## config.mk

```make
export PLATFORM = asap7
export DESIGN_NAME = uart_cmd_ctrl
export DESIGN_NICKNAME = d
export VERILOG_FILES = /design/src/rtl/uart_cmd_ctrl.sv
export SDC_FILE = /design/constraint.sdc
export NUM_CORES = 1
export LEC_CHECK = 0
export ABC_AREA = 1
export BUFFER_PORTS_ARGS = -buffer_cell BUFx2_ASAP7_75t_R
export CAP_MARGIN = 20
export CORE_ASPECT_RATIO = 1.25
export CORE_UTILIZATION = 45
export CORNER = TC
export DETAILED_ROUTE_END_ITERATION = 10
export PLACE_DENSITY = 0.68
export SYNTH_ARGS = -nofsm -noshare
export SYNTH_HDL_FRONTEND = slang
export SYNTH_SLANG_ARGS = --single-unit
```

## constraint.sdc

```tcl
# times in ps, capacitances in fF
create_clock -name clk -period 500 [get_ports clk]
set_input_delay 25 -clock clk [delete_from_list [all_inputs] [get_ports clk]]
set_output_delay 25 -clock clk [all_outputs]
set_load 0.5 [all_outputs]
```

## src/rtl/uart_cmd_ctrl.sv

```systemverilog
// Command sequencer: pops ASCII commands from the RX FIFO, merges them with
// front-panel button pulses into counter controls, and streams status frames to TX.
module uart_cmd_ctrl #(
    parameter bit         ACK_EN   = 1'b1,
    parameter logic [7:0] ACK_CHAR = 8'h3E
) (
    input  logic        clk,
    input  logic        rst,
    input  logic        btn_run,
    input  logic        btn_clear,
    input  logic        btn_mode,
    input  logic [7:0]  rx_data,
    input  logic        rx_valid,
    output logic        rx_pop,
    output logic [7:0]  tx_data,
    output logic        tx_push,
    input  logic        tx_full,
    input  logic [15:0] count_bcd,
    output logic        run_en,
    output logic        clear_pulse,
    output logic        mode
);

    typedef enum logic [1:0] {IDLE, DECODE, ACK, REPORT} state_t;

    state_t      state;
    logic [7:0]  cmd_reg;
    logic [2:0]  idx;
    logic        snap_run;
    logic        snap_mode;
    logic [15:0] snap_cnt;
    logic [7:0]  cmd_lc;
    logic        dec_run;
    logic        dec_clear;
    logic        dec_mode;
    logic        dec_stat;

    function automatic logic [7:0] digit_char(input logic [3:0] d);
        return (d > 4'd9) ? 8'h3F : (8'h30 + {4'h0, d});
    endfunction

    function automatic logic [7:0] frame_byte(input logic [2:0] i, input logic r,
                                              input logic m, input logic [15:0] cnt);
        case (i)
            3'd0:    return r ? 8'h52 : 8'h50;
            3'd1:    return m ? 8'h44 : 8'h55;
            3'd2:    return digit_char(cnt[15:12]);
            3'd3:    return digit_char(cnt[11:8]);
            3'd4:    return digit_char(cnt[7:4]);
            3'd5:    return digit_char(cnt[3:0]);
            3'd6:    return 8'h0D;
            default: return 8'h0A;
        endcase
    endfunction

    // Pop and push are combinational so flow control reacts to tx_full/rx_valid
    // in the same cycle; both are masked during reset so an abort pushes nothing.
    always_comb begin
        rx_pop    = !rst && (state == IDLE) && rx_valid;
        tx_push   = !rst && ((state == ACK) || (state == REPORT)) && !tx_full;
        cmd_lc    = cmd_reg | 8'h20;
        dec_run   = (state == DECODE) && (cmd_lc == 8'h72);
        dec_clear = (state == DECODE) && (cmd_lc == 8'h63);
        dec_mode  = (state == DECODE) && (cmd_lc == 8'h6D);
        dec_stat  = (state == DECODE) && (cmd_lc == 8'h73);
    end

    always_ff @(posedge clk) begin
        if (rst) begin
            state       <= IDLE;
            cmd_reg     <= '0;
            idx         <= '0;
            snap_run    <= 1'b0;
            snap_mode   <= 1'b0;
            snap_cnt    <= '0;
            tx_data     <= '0;
            run_en      <= 1'b0;
            mode        <= 1'b0;
            clear_pulse <= 1'b0;
        end else begin
            // OR before applying so a button and a same-function command act once
            run_en      <= run_en ^ (btn_run | dec_run);
            mode        <= mode ^ (btn_mode | dec_mode);
            clear_pulse <= btn_clear | dec_clear;

            case (state)
                IDLE: begin
                    if (rx_valid) begin
                        cmd_reg <= rx_data;
                        state   <= DECODE;
                    end
                end
                DECODE: begin
                    if (dec_stat) begin
                        snap_run  <= run_en;
                        snap_mode <= mode;
                        snap_cnt  <= count_bcd;
                        idx       <= '0;
                        tx_data   <= frame_byte(3'd0, run_en, mode, count_bcd);
                        state     <= REPORT;
                    end else if ((dec_run || dec_clear || dec_mode) && ACK_EN) begin
                        tx_data <= ACK_CHAR;
                        state   <= ACK;
                    end else begin
                        state <= IDLE;
                    end
                end
                ACK: begin
                    if (tx_push) begin
                        state <= IDLE;
                    end
                end
                REPORT: begin
                    // tx_data always holds the byte at idx, so it is stable while stalled
                    if (tx_push) begin
                        if (idx == 3'd7) begin
                            state <= IDLE;
                        end else begin
                            idx     <= idx + 3'd1;
                            tx_data <= frame_byte(idx + 3'd1, snap_run, snap_mode, snap_cnt);
                        end
                    end
                end
                default: state <= IDLE;
            endcase
        end
    end

endmodule

```

==> results.sh, run 1 <==
export IMPL_hold_class="in2reg"
export IMPL_finClkSkew_ps=5.375
export IMPL_maxCapViolations=0
export IMPL_cts_tree="built"
export IMPL_drive_gt1_share_pct=41.33
export IMPL_slew_viol_final=0
export IMPL_p_leak_nw=37.00
export IMPL_route_detailed_drc=0
export IMPL_netlist_area_leader_share_pct=33.24
export IMPL_cts_setup_buffers=0
export IMPL_setup_tns_final_ps=0
export IMPL_fin_crit_sh_pct=72.94
export IMPL_hpwl_um=440.6
export IMPL_gp_congestion=0.5318
export IMPL_start_util_pct=46.11
export IMPL_pin_count=44
export IMPL_path_max_fanout=16
export IMPL_yosysSeqAreaShare_pct=33.24
export IMPL_drtAntennaViolNets=0
export IMPL_ir_worst_vdd_mv=1.937
export IMPL_clkTransAtPathRegs_ps=39
export IMPL_syn_nets=313
export IMPL_crit_arrival_ps=404
export IMPL_crit_top_cell="OAI21x1"
export IMPL_die_h_um=11.87
export IMPL_die_area_um2=117.5
export IMPL_wirelength_um=585
export IMPL_insertion_delay_ps=55
export IMPL_cts_sinks=40
export IMPL_critPathLaunchType="flop"
export IMPL_clockBufferDepth=2
export IMPL_rsz0062_at_grt="false"
export IMPL_endpoint_kind="flop"
export IMPL_slew_headroom_pct=59.22
export IMPL_crit_chain="INVx2, NOR3x1, INVx1, NOR2x2, OAI21x1, NAND2x2, OAI21x1, AOI21x1"
export IMPL_tightest_slew_ps=130.5
export IMPL_fin_area_um2=41.96
export IMPL_crit_family="simple AND/OR/NAND/NOR gates"
export IMPL_avgSynthCellArea_um2=0.1244
export IMPL_ys_top_cells_by_count="INVx1 (41), DFFHQNx1 (40), NAND2x1 (30)"
export IMPL_vias_per_cell=5.885
export IMPL_syn_area_um2=35.09
export IMPL_synth_area_leaders="DFFHQNx1 (33%), NAND2x1 (7.5%), OA21x2 (7.3%)"
export IMPL_hold_viol_final=0
export IMPL_core_area_um2=76.11
export IMPL_p_per_area_mw_per_mm2=6811
export IMPL_drtPass1Iterations=4
export IMPL_critPathMaxStageDelay_ps=97
export IMPL_crit_required_ps=539
export IMPL_numCtsBuffers=5
export IMPL_n_antenna_cell=0
export IMPL_grt_ovfl_total=0
export IMPL_outcome="complete, no violations"
export IMPL_ys_seq_elements=40
export IMPL_h_tree_depth=2
export IMPL_fp_dieW_um=9.898
export IMPL_syn_inst=282
export IMPL_wl_m4_um=37
export IMPL_syn_to_final_growth_pct=19.57
export IMPL_ys_async_sr_fraction_pct=0
export IMPL_grt_pass1_wl_mm=1.009
export IMPL_max_freq_mhz=2742
export IMPL_cts_root_buffer="BUFx2"
export IMPL_finalSetupViolations=0
export IMPL_yosysMostFrequentCell="INVx1"
export IMPL_grt_max_degree=33
export IMPL_crit_type="reg2reg"
export IMPL_synth_top_area_cell="DFFHQNx1"
export IMPL_drt_m2_wl_um=233
export IMPL_crit_slowest_cell="DFFHQNx1"
export IMPL_fp_row_count=36
export IMPL_m3_length_um=287
export IMPL_crit_buf_inv=2
export IMPL_largest_reg_flops=16
export IMPL_portBuffers=41
export IMPL_yosysWarnings=1
export IMPL_num_vias=2460
export IMPL_grt_usage_pct=6.548
export IMPL_synth_main_ff_cell="DFFHQNx1"
export IMPL_grt_pass1_vias=2456
export IMPL_fillers=435
export IMPL_finalNetCount=376
export IMPL_dpl_cell_area_um2=38.84
export IMPL_post_drt_wl_per_cell_um=1.400
export IMPL_drt_iter0_drc=55
export IMPL_synth_distinct_cells=29
export IMPL_min_period_ps=364.7
final cells by class:
| type | count | area [µm²] | area share [%] |
|---|---|---|---|
| timing repair buffer | 70 | 5.118 | 12.20 |
| tie | 1 | 0.04374 | 0.1042 |
| sequential | 40 | 11.66 | 27.80 |
| clock inverter | 1 | 0.07290 | 0.1737 |
| inverter | 47 | 2.187 | 5.212 |
| tap | 72 | 2.100 | 5.003 |
| clock buffer | 7 | 1.006 | 2.398 |
| multi-input combinational | 180 | 19.77 | 47.12 |
routing by layer:
metal	vias up	global-route usage, %	share of wire, %
M2	1298	13.39	40
M1	1047	-	-
M5	0	2.473	4.6
M3	88	13.77	49
M7	-	0	0
M6	0	0	0
M4	27	2.217	6.3
cells in the final DEF, fill, tap and decap left out:
cell	synthesis	layout
AND2x2	5	5
AND3x1	7	7
AND3x4	1	1
AO21x1	4	4
AOI211x1	3	3
AOI21x1	19	19
BUFx10	0	1
BUFx2	6	74
BUFx24	0	1
BUFx3	3	1
DFFHQNx1	40	40
INVx1	41	41
INVx2	4	4
INVx3	1	2
INVx4	1	1
NAND2x1	30	30
NAND2x2	3	3
NAND3x1	10	10
NOR2x1	17	17
NOR2x2	6	6
NOR3x1	4	4
OA211x2	16	16
OA21x2	25	25
OAI21x1	13	13
OAI22x1	3	3
OR2x2	1	1
OR3x1	10	10
OR4x1	1	1
TIELOx1	1	1
XOR2x2	2	2
worst min-delay path, cell delays in order:
cell,delay [ps]
BUFx2,13
INVx1,7
OAI21x1,8
AOI21x1,8
OA21x2,16
where the power goes:
group,internal [W],switching (W)
logic,0.0000381,0.0000530
registers,0.000111,0.0000106
clock network,0.0000392,0.0000338
what timing repair did:
action | 4_1_cts | 5_1_grt
hold buffers | 19 | 9
hold endpoints to repair | 26 | 9
gates resized for setup | 0 | 0
logic make-up after synthesis:
logic type | count (synthesis) | share of synthesized area [%]
buf+inv | 61 | 10.30
compound gates | 83 | 26.96
other cells | 1 | 0.1246
simple gates | 95 | 28.46
xor+xnor | 2 | 0.9140
flops | 40 | 33.24
stage by stage:
step	utilization, %	total power (W)	hold WS, ps	cells	setup WS [ps]
6_report	55.13	0.0002858	2.118	418	135.3
5_1_grt	55.13	0.0002957	0.06249	418	115.7
2_1_floorplan	-	0.0002053	35.69	282	241.9
3_5_place_dp	51.03	0.0002142	52.57	382	135.3
4_1_cts	54.27	0.0002863	0.3412	409	132.9
3_3_place_gp	51.03	0.0002136	52.28	382	137.9
final timing paths:
check / slack, ps / end / cells after the start / start
worst min-delay path: 2 / run_en / 5 / btn_run
worst max register to register: 135 / tx_data[6] / 8 / state[1]
worst max-delay path: 135 / tx_data[6] / 8 / state[1]
worst min register to register: 68 / tx_data[1] / 3 / tx_data[1]
Note: power is estimated with default switching activity, not from simulation.
==> inputs of run 2 (changes only) <==
- ABC_AREA: 1 -> 0
- PLACE_DENSITY: 0.68 -> 0.69
- clock period: 500 -> 350 ps (I/O delays scaled with it)
==> results.sh, run 2 <==
export IMPL_p_leak_nw=34.95
export IMPL_post_place_ws_ps=60.92
export IMPL_use_m4_pct=2.150
export IMPL_ir_worst_vdd_mv=1.716
export IMPL_avgSynthCellArea_um2=0.1286
export IMPL_syn_area_um2=30.22
export IMPL_vias_per_cell=6.154
export IMPL_insertion_delay_ps=53
export IMPL_grt_pass1_vias=2296
export IMPL_slew_headroom_pct=43.38
export IMPL_pin_count=44
export IMPL_crit_type="reg2out"
export IMPL_netlist_area_leader_share_pct=37.63
export IMPL_fp_dieW_um=9.330
export IMPL_layout_setup_ws_ps=53.82
export IMPL_maxCapViolations=0
export IMPL_grt_usage_pct=7.086
export IMPL_drtPass1Iterations=3
export IMPL_power_total_w=0.0002567
export IMPL_cts_root_buffer="BUFx2"
export IMPL_layout_common_cells="BUFx2 (74), DFFHQNx1 (39), NAND2x1 (32), OA211x2 (32), INVx1 (23)"
export IMPL_route_detailed_drc=0
export IMPL_setup_tns_final_ps=0
export IMPL_yosysWarnings=1
export IMPL_m2_usage_pct=14.31
export IMPL_p_per_area_mw_per_mm2=6856
export IMPL_grt_ovfl_total=0
export IMPL_cts_tree="built"
export IMPL_busiest_layer="M3"
export IMPL_h_tree_depth=2
export IMPL_crit_slowest_cell="OR3x1"
export IMPL_gp_congestion=0.5546
export IMPL_wirelength_um=562
export IMPL_fin_crit_sh_pct=84.62
export IMPL_ys_seq_elements=39
export IMPL_syn_to_final_growth_pct=23.88
export IMPL_dpl_cell_area_um2=34.64
export IMPL_die_h_um=11.16
export IMPL_synth_main_ff_cell="DFFHQNx1"
export IMPL_fp_row_count=33
export IMPL_hold_viol_final=0
export IMPL_synth_top_area_cell="DFFHQNx1"
export IMPL_grt_pass1_wl_um=965
export IMPL_crit_buf_inv=3
export IMPL_min_period_ps=296.2
export IMPL_clkTransAtPathRegs_ps=38
export IMPL_num_vias=2277
export IMPL_drtAntennaViolNets=0
export IMPL_crit_required_ps=333
export IMPL_syn_nets=266
export IMPL_fin_cells=370
export IMPL_hold_class="in2reg"
export IMPL_endpoint_kind="primary output"
export IMPL_ys_top_cells_by_count="DFFHQNx1 (39), NAND2x1 (32), OA211x2 (32)"
export IMPL_start_util_pct=46.53
export IMPL_syn_inst=235
export IMPL_synth_area_leaders="DFFHQNx1 (38%), OA211x2 (12%), NAND2x1 (9.3%)"
export IMPL_hpwl_um=401.9
export IMPL_finalNetCount=334
export IMPL_drt_iter0_drc=77
export IMPL_crit_chain="BUFx3, INVx1, OR3x1, NOR2x1, BUFx2"
export IMPL_clockBufferDepth=2
export IMPL_n_antenna_cell=0
export IMPL_die_area_um2=104.2
export IMPL_fin_area_um2=37.44
export IMPL_tightest_slew_ps=181.2
export IMPL_crit_family="simple AND/OR/NAND/NOR gates"
export IMPL_outcome="complete, no violations"
export IMPL_max_freq_mhz=3376
export IMPL_portBuffers=41
export IMPL_yosysSeqAreaShare_pct=37.63
export IMPL_crit_arrival_ps=279
export IMPL_grtUsagem3_pct=15.11
export IMPL_synth_distinct_cells=34
export IMPL_grt_max_degree=35
export IMPL_finClkSkew_ps=4.601
export IMPL_drive_gt1_share_pct=47.37
export IMPL_cts_sinks=39
export IMPL_critPathLaunchType="flop"
export IMPL_numCtsBuffers=5
export IMPL_slew_viol_final=0
export IMPL_post_drt_wl_per_cell_um=1.519
export IMPL_ys_async_sr_fraction_pct=0
export IMPL_cts_resized=0
export IMPL_critPathMaxStageDelay_ps=71
export IMPL_path_max_fanout=16
export IMPL_largest_reg_flops=16
export IMPL_yosysMostFrequentCell="DFFHQNx1"
export IMPL_rsz0062_at_grt="false"
export IMPL_core_area_um2=64.95
export IMPL_finalSetupViolations=0
export IMPL_layout_commonest_cell="BUFx2"
export IMPL_placedCellCount=334
-- run 2: cell types whose count changed in the layout (fill, tap and decap cells not counted), moves of 6 or more --
cell     delta
AO21x1     +13
AOI21x1    -14
INVx1      -18
OAI21x1    -11
OA21x2     -18
OA211x2    +16
NAND3x1    -10
NOR2x1     -12
NOR2x2      -6
-- run 2: report_power, final --
group          internal [W]  switching [W]
sequential         0.000137     0.00000396
clock             0.0000329      0.0000441
combinational     0.0000214      0.0000174
total              0.000191      0.0000655
-- run 2: metrics by stage --
stage               hold WS [ps]  utilization, %
finish                     5.900           57.64
global route               2.521           57.64
CTS                        4.421           57.64
detailed placement         47.65           53.33
global placement           47.26           53.33
floorplan                  27.40               -
-- run 2: cell families (layout without fill, tap and decap cells) --
family / count (synthesis) / count (layout) / share of synthesized area (%)
AO/OA/AOI/OAI: 76 / 76 / 28.75
AND/OR/NAND/NOR: 78 / 78 / 24.94
other: 1 / 1 / 0.1447
flip-flops: 39 / 39 / 37.63
XOR/XNOR: 2 / 2 / 1.061
buffers and inverters: 39 / 108 / 7.477
-- run 2: final cells by class --
cell class	instances	area, µm²
fillers	388	27.51
multi-input cells	156	16.55
flip-flops and latches	39	11.37
repair buffers	76	5.701
well taps	66	1.925
inverters	24	1.094
clock buffers	7	0.6853
clock inverters	1	0.07290
tie cells	1	0.04374
-- run 2: worst paths after layout --
path	start	to	slack (ps)	depth (start not counted)
worst min-delay path	count_bcd[15]	snap_cnt[15]	6	3
worst min register to register	tx_data[4]	tx_data[4]	64	2
worst max register to register	cmd_reg[3]	tx_data[3]	57	6
worst max-delay path	state[1]	rx_pop	54	5
-- run 2: metal layers --
layer | part of all wire [%] | wire length [µm]
M7 | 0 | 0
M2 | 39 | 221
M5 | 4.4 | 25
M4 | 7.1 | 40
M3 | 49 | 274
M6 | 0 | 0
-- run 2: worst reg2reg max path: cells and delay by family, from the launching register on --
| family | cells | stage delay [ps] |
|---|---|---|
| compound gates | 1 | 13 |
| simple gates | 5 | 193 |
| flops | 1 | 74 |
-- run 2: repair_timing --
action,CTS,global route
endpoints found under the setup margin,0,0
hold buffers,28,0
setup buffers,0,0
endpoints found under the hold margin,30,0
==> inputs of run 3 (changes only) <==
- PLACE_DENSITY: 0.69 -> 0.72
- clock period: 350 -> 271 ps (I/O delays scaled with it)
==> results.sh, run 3 (synthesis results as in run 2) <==
export IMPL_crit_chain="BUFx6f, INVx1, NAND2x1, OA222x2, OA211x2, OR3x1, AOI21x1"
export IMPL_multiInputGateArea_um2=16.81
export IMPL_fp_dieW_um=9.330
export IMPL_m3_length_um=287
export IMPL_grt_usage_pct=6.959
export IMPL_crit_required_ps=312
export IMPL_fin_cells=397
export IMPL_hold_viol_final=0
export IMPL_hold_class="in2reg"
export IMPL_h_tree_depth=2
export IMPL_critPathMaxStageDelay_ps=65
export IMPL_route_detailed_drc=0
export IMPL_gp_congestion=0.5538
export IMPL_wl_m4_um=37
export IMPL_finalNetCount=361
export IMPL_largest_reg_flops=16
export IMPL_n_antenna_cell=0
export IMPL_num_vias=2417
export IMPL_cts_tree="built"
export IMPL_r2r_slack_ps=10
export IMPL_maxCapViolations=0
export IMPL_top_layer="M5"
export IMPL_tightest_slew_ps=62.75
export IMPL_fin_area_um2=40.01
export IMPL_die_h_um=11.16
export IMPL_numCtsBuffers=5
export IMPL_cts_root_buffer="BUFx2"
export IMPL_portBuffers=41
export IMPL_power_total_w=0.0003405
export IMPL_fp_row_count=33
export IMPL_slew_viol_final=0
export IMPL_post_drt_wl_per_cell_um=1.456
export IMPL_placedCellCount=347
export IMPL_die_area_um2=104.2
export IMPL_grt_pass1_wl_um=959
export IMPL_cts_sinks=39
export IMPL_wirelength_um=578
export IMPL_critPathLaunchType="flop"
export IMPL_fillers=370
export IMPL_slew_headroom_pct=80.39
export IMPL_start_util_pct=46.53
export IMPL_layout_commonest_cell="BUFx2"
export IMPL_clkTransAtPathRegs_ps=39
export IMPL_rsz0062_at_grt="false"
export IMPL_syn_to_final_growth_pct=32.37
export IMPL_crit_type="reg2reg"
export IMPL_drtPass1Iterations=3
export IMPL_finClkSkew_ps=6.253
export IMPL_clockBufferDepth=2
export IMPL_crit_arrival_ps=302
export IMPL_ir_worst_vdd_mv=2.371
export IMPL_grt_ovfl_total=0
export IMPL_core_area_um2=64.95
export IMPL_p_leak_nw=39.24
export IMPL_crit_buf_inv=2
export IMPL_grt_pass1_vias=2299
export IMPL_seq_area_um2=11.37
export IMPL_outcome="complete, no violations"
export IMPL_drtAntennaViolNets=0
export IMPL_drive_gt1_share_pct=52.27
export IMPL_crit_slowest_cell="DFFHQNx1"
export IMPL_grt_max_degree=35
export IMPL_dpl_cell_area_um2=35.94
export IMPL_whs_ps=1.780
export IMPL_vias_per_cell=6.088
export IMPL_layout_common_cells="BUFx2 (83), DFFHQNx1 (39), NAND2x1 (32), OA211x2 (32), BUFx3 (21)"
export IMPL_pin_count=44
export IMPL_min_period_ps=261.0
export IMPL_hpwl_um=410.6
export IMPL_layout_setup_ws_ps=10.02
export IMPL_crit_family="compound AO/OA/AOI/OAI gates"
export IMPL_drt_m2_wl_um=223
export IMPL_p_per_area_mw_per_mm2=8512
export IMPL_path_max_fanout=14
export IMPL_endpoint_kind="flop"
export IMPL_finalSetupViolations=0
export IMPL_drt_iter0_drc=50
export IMPL_insertion_delay_ps=55
export IMPL_max_freq_mhz=3832
export IMPL_fin_crit_sh_pct=96.30
export IMPL_post_place_ws_ps=9.877
==> run 3: cell count changes in the layout (fill, tap and decap cells not counted), sizes merged <==
cell / before / now
NOR3: 2 / 3
BUF: 83 / 109
==> run 3: timing repair <==
| item | in CTS | in global routing |
|---|---|---|
| pin swaps | 0 | 1 |
| cloned | 0 | 1 |
| resized for setup | 1 | 5 |
| hold buffers | 28 | 9 |
| setup endpoints to repair | 1 | 4 |
| setup buffers | 0 | 4 |
| endpoints found under the hold margin | 31 | 9 |
==> run 3: layout make-up <==
cell class / count / area share [%]
repair buffers: 102 / 19.90
clock buffers: 7 / 1.713
flip-flops and latches: 39 / 28.43
well taps: 66 / 4.810
clock inverters: 1 / 0.1822
multi-input cells: 157 / 42.02
inverters: 24 / 2.843
tie cells: 1 / 0.1093
==> run 3: power by group <==
| group | internal, W | switching (W) | leakage [nW] |
|---|---|---|---|
| clock | 0.0000424 | 0.0000577 | 0.861 |
| combinational | 0.0000338 | 0.0000256 | 29.8 |
| sequential | 0.000177 | 0.00000411 | 8.62 |
==> run 3: metrics by stage <==
| stage | setup TNS, ps | utilization, % |
|---|---|---|
| 2_1_floorplan | -26.50 | - |
| 3_3_place_gp | 0 | 55.33 |
| 3_5_place_dp | 0 | 55.33 |
| 4_1_cts | 0 | 59.69 |
| 5_1_grt | 0 | 61.59 |
| 6_report | 0 | 61.59 |
==> run 3: worst reg2reg max path, delay by kind of cell (launching register included) <==
family / cells / stage delay [ps]
compound gates: 3 / 78
flops: 1 / 65
simple gates: 2 / 49
buf+inv: 2 / 54
==> run 3: worst paths after layout <==
check | start | cells past startpoint | end
min reg2reg | tx_data[4] | 2 | tx_data[4]
max reg2reg | idx[0] | 7 | tx_data[3]
min | count_bcd[5] | 3 | snap_cnt[5]
max | idx[0] | 7 | tx_data[3]
==> run 3: layer usage <==
| layer | track usage, % | vias up |
|---|---|---|
| M5 | 2.823 | 0 |
| M6 | 0 | 0 |
| M3 | 14.30 | 103 |
| M1 | - | 1018 |
| M2 | 14.60 | 1267 |
| M7 | 0 | - |
| M4 | 2.150 | 29 |
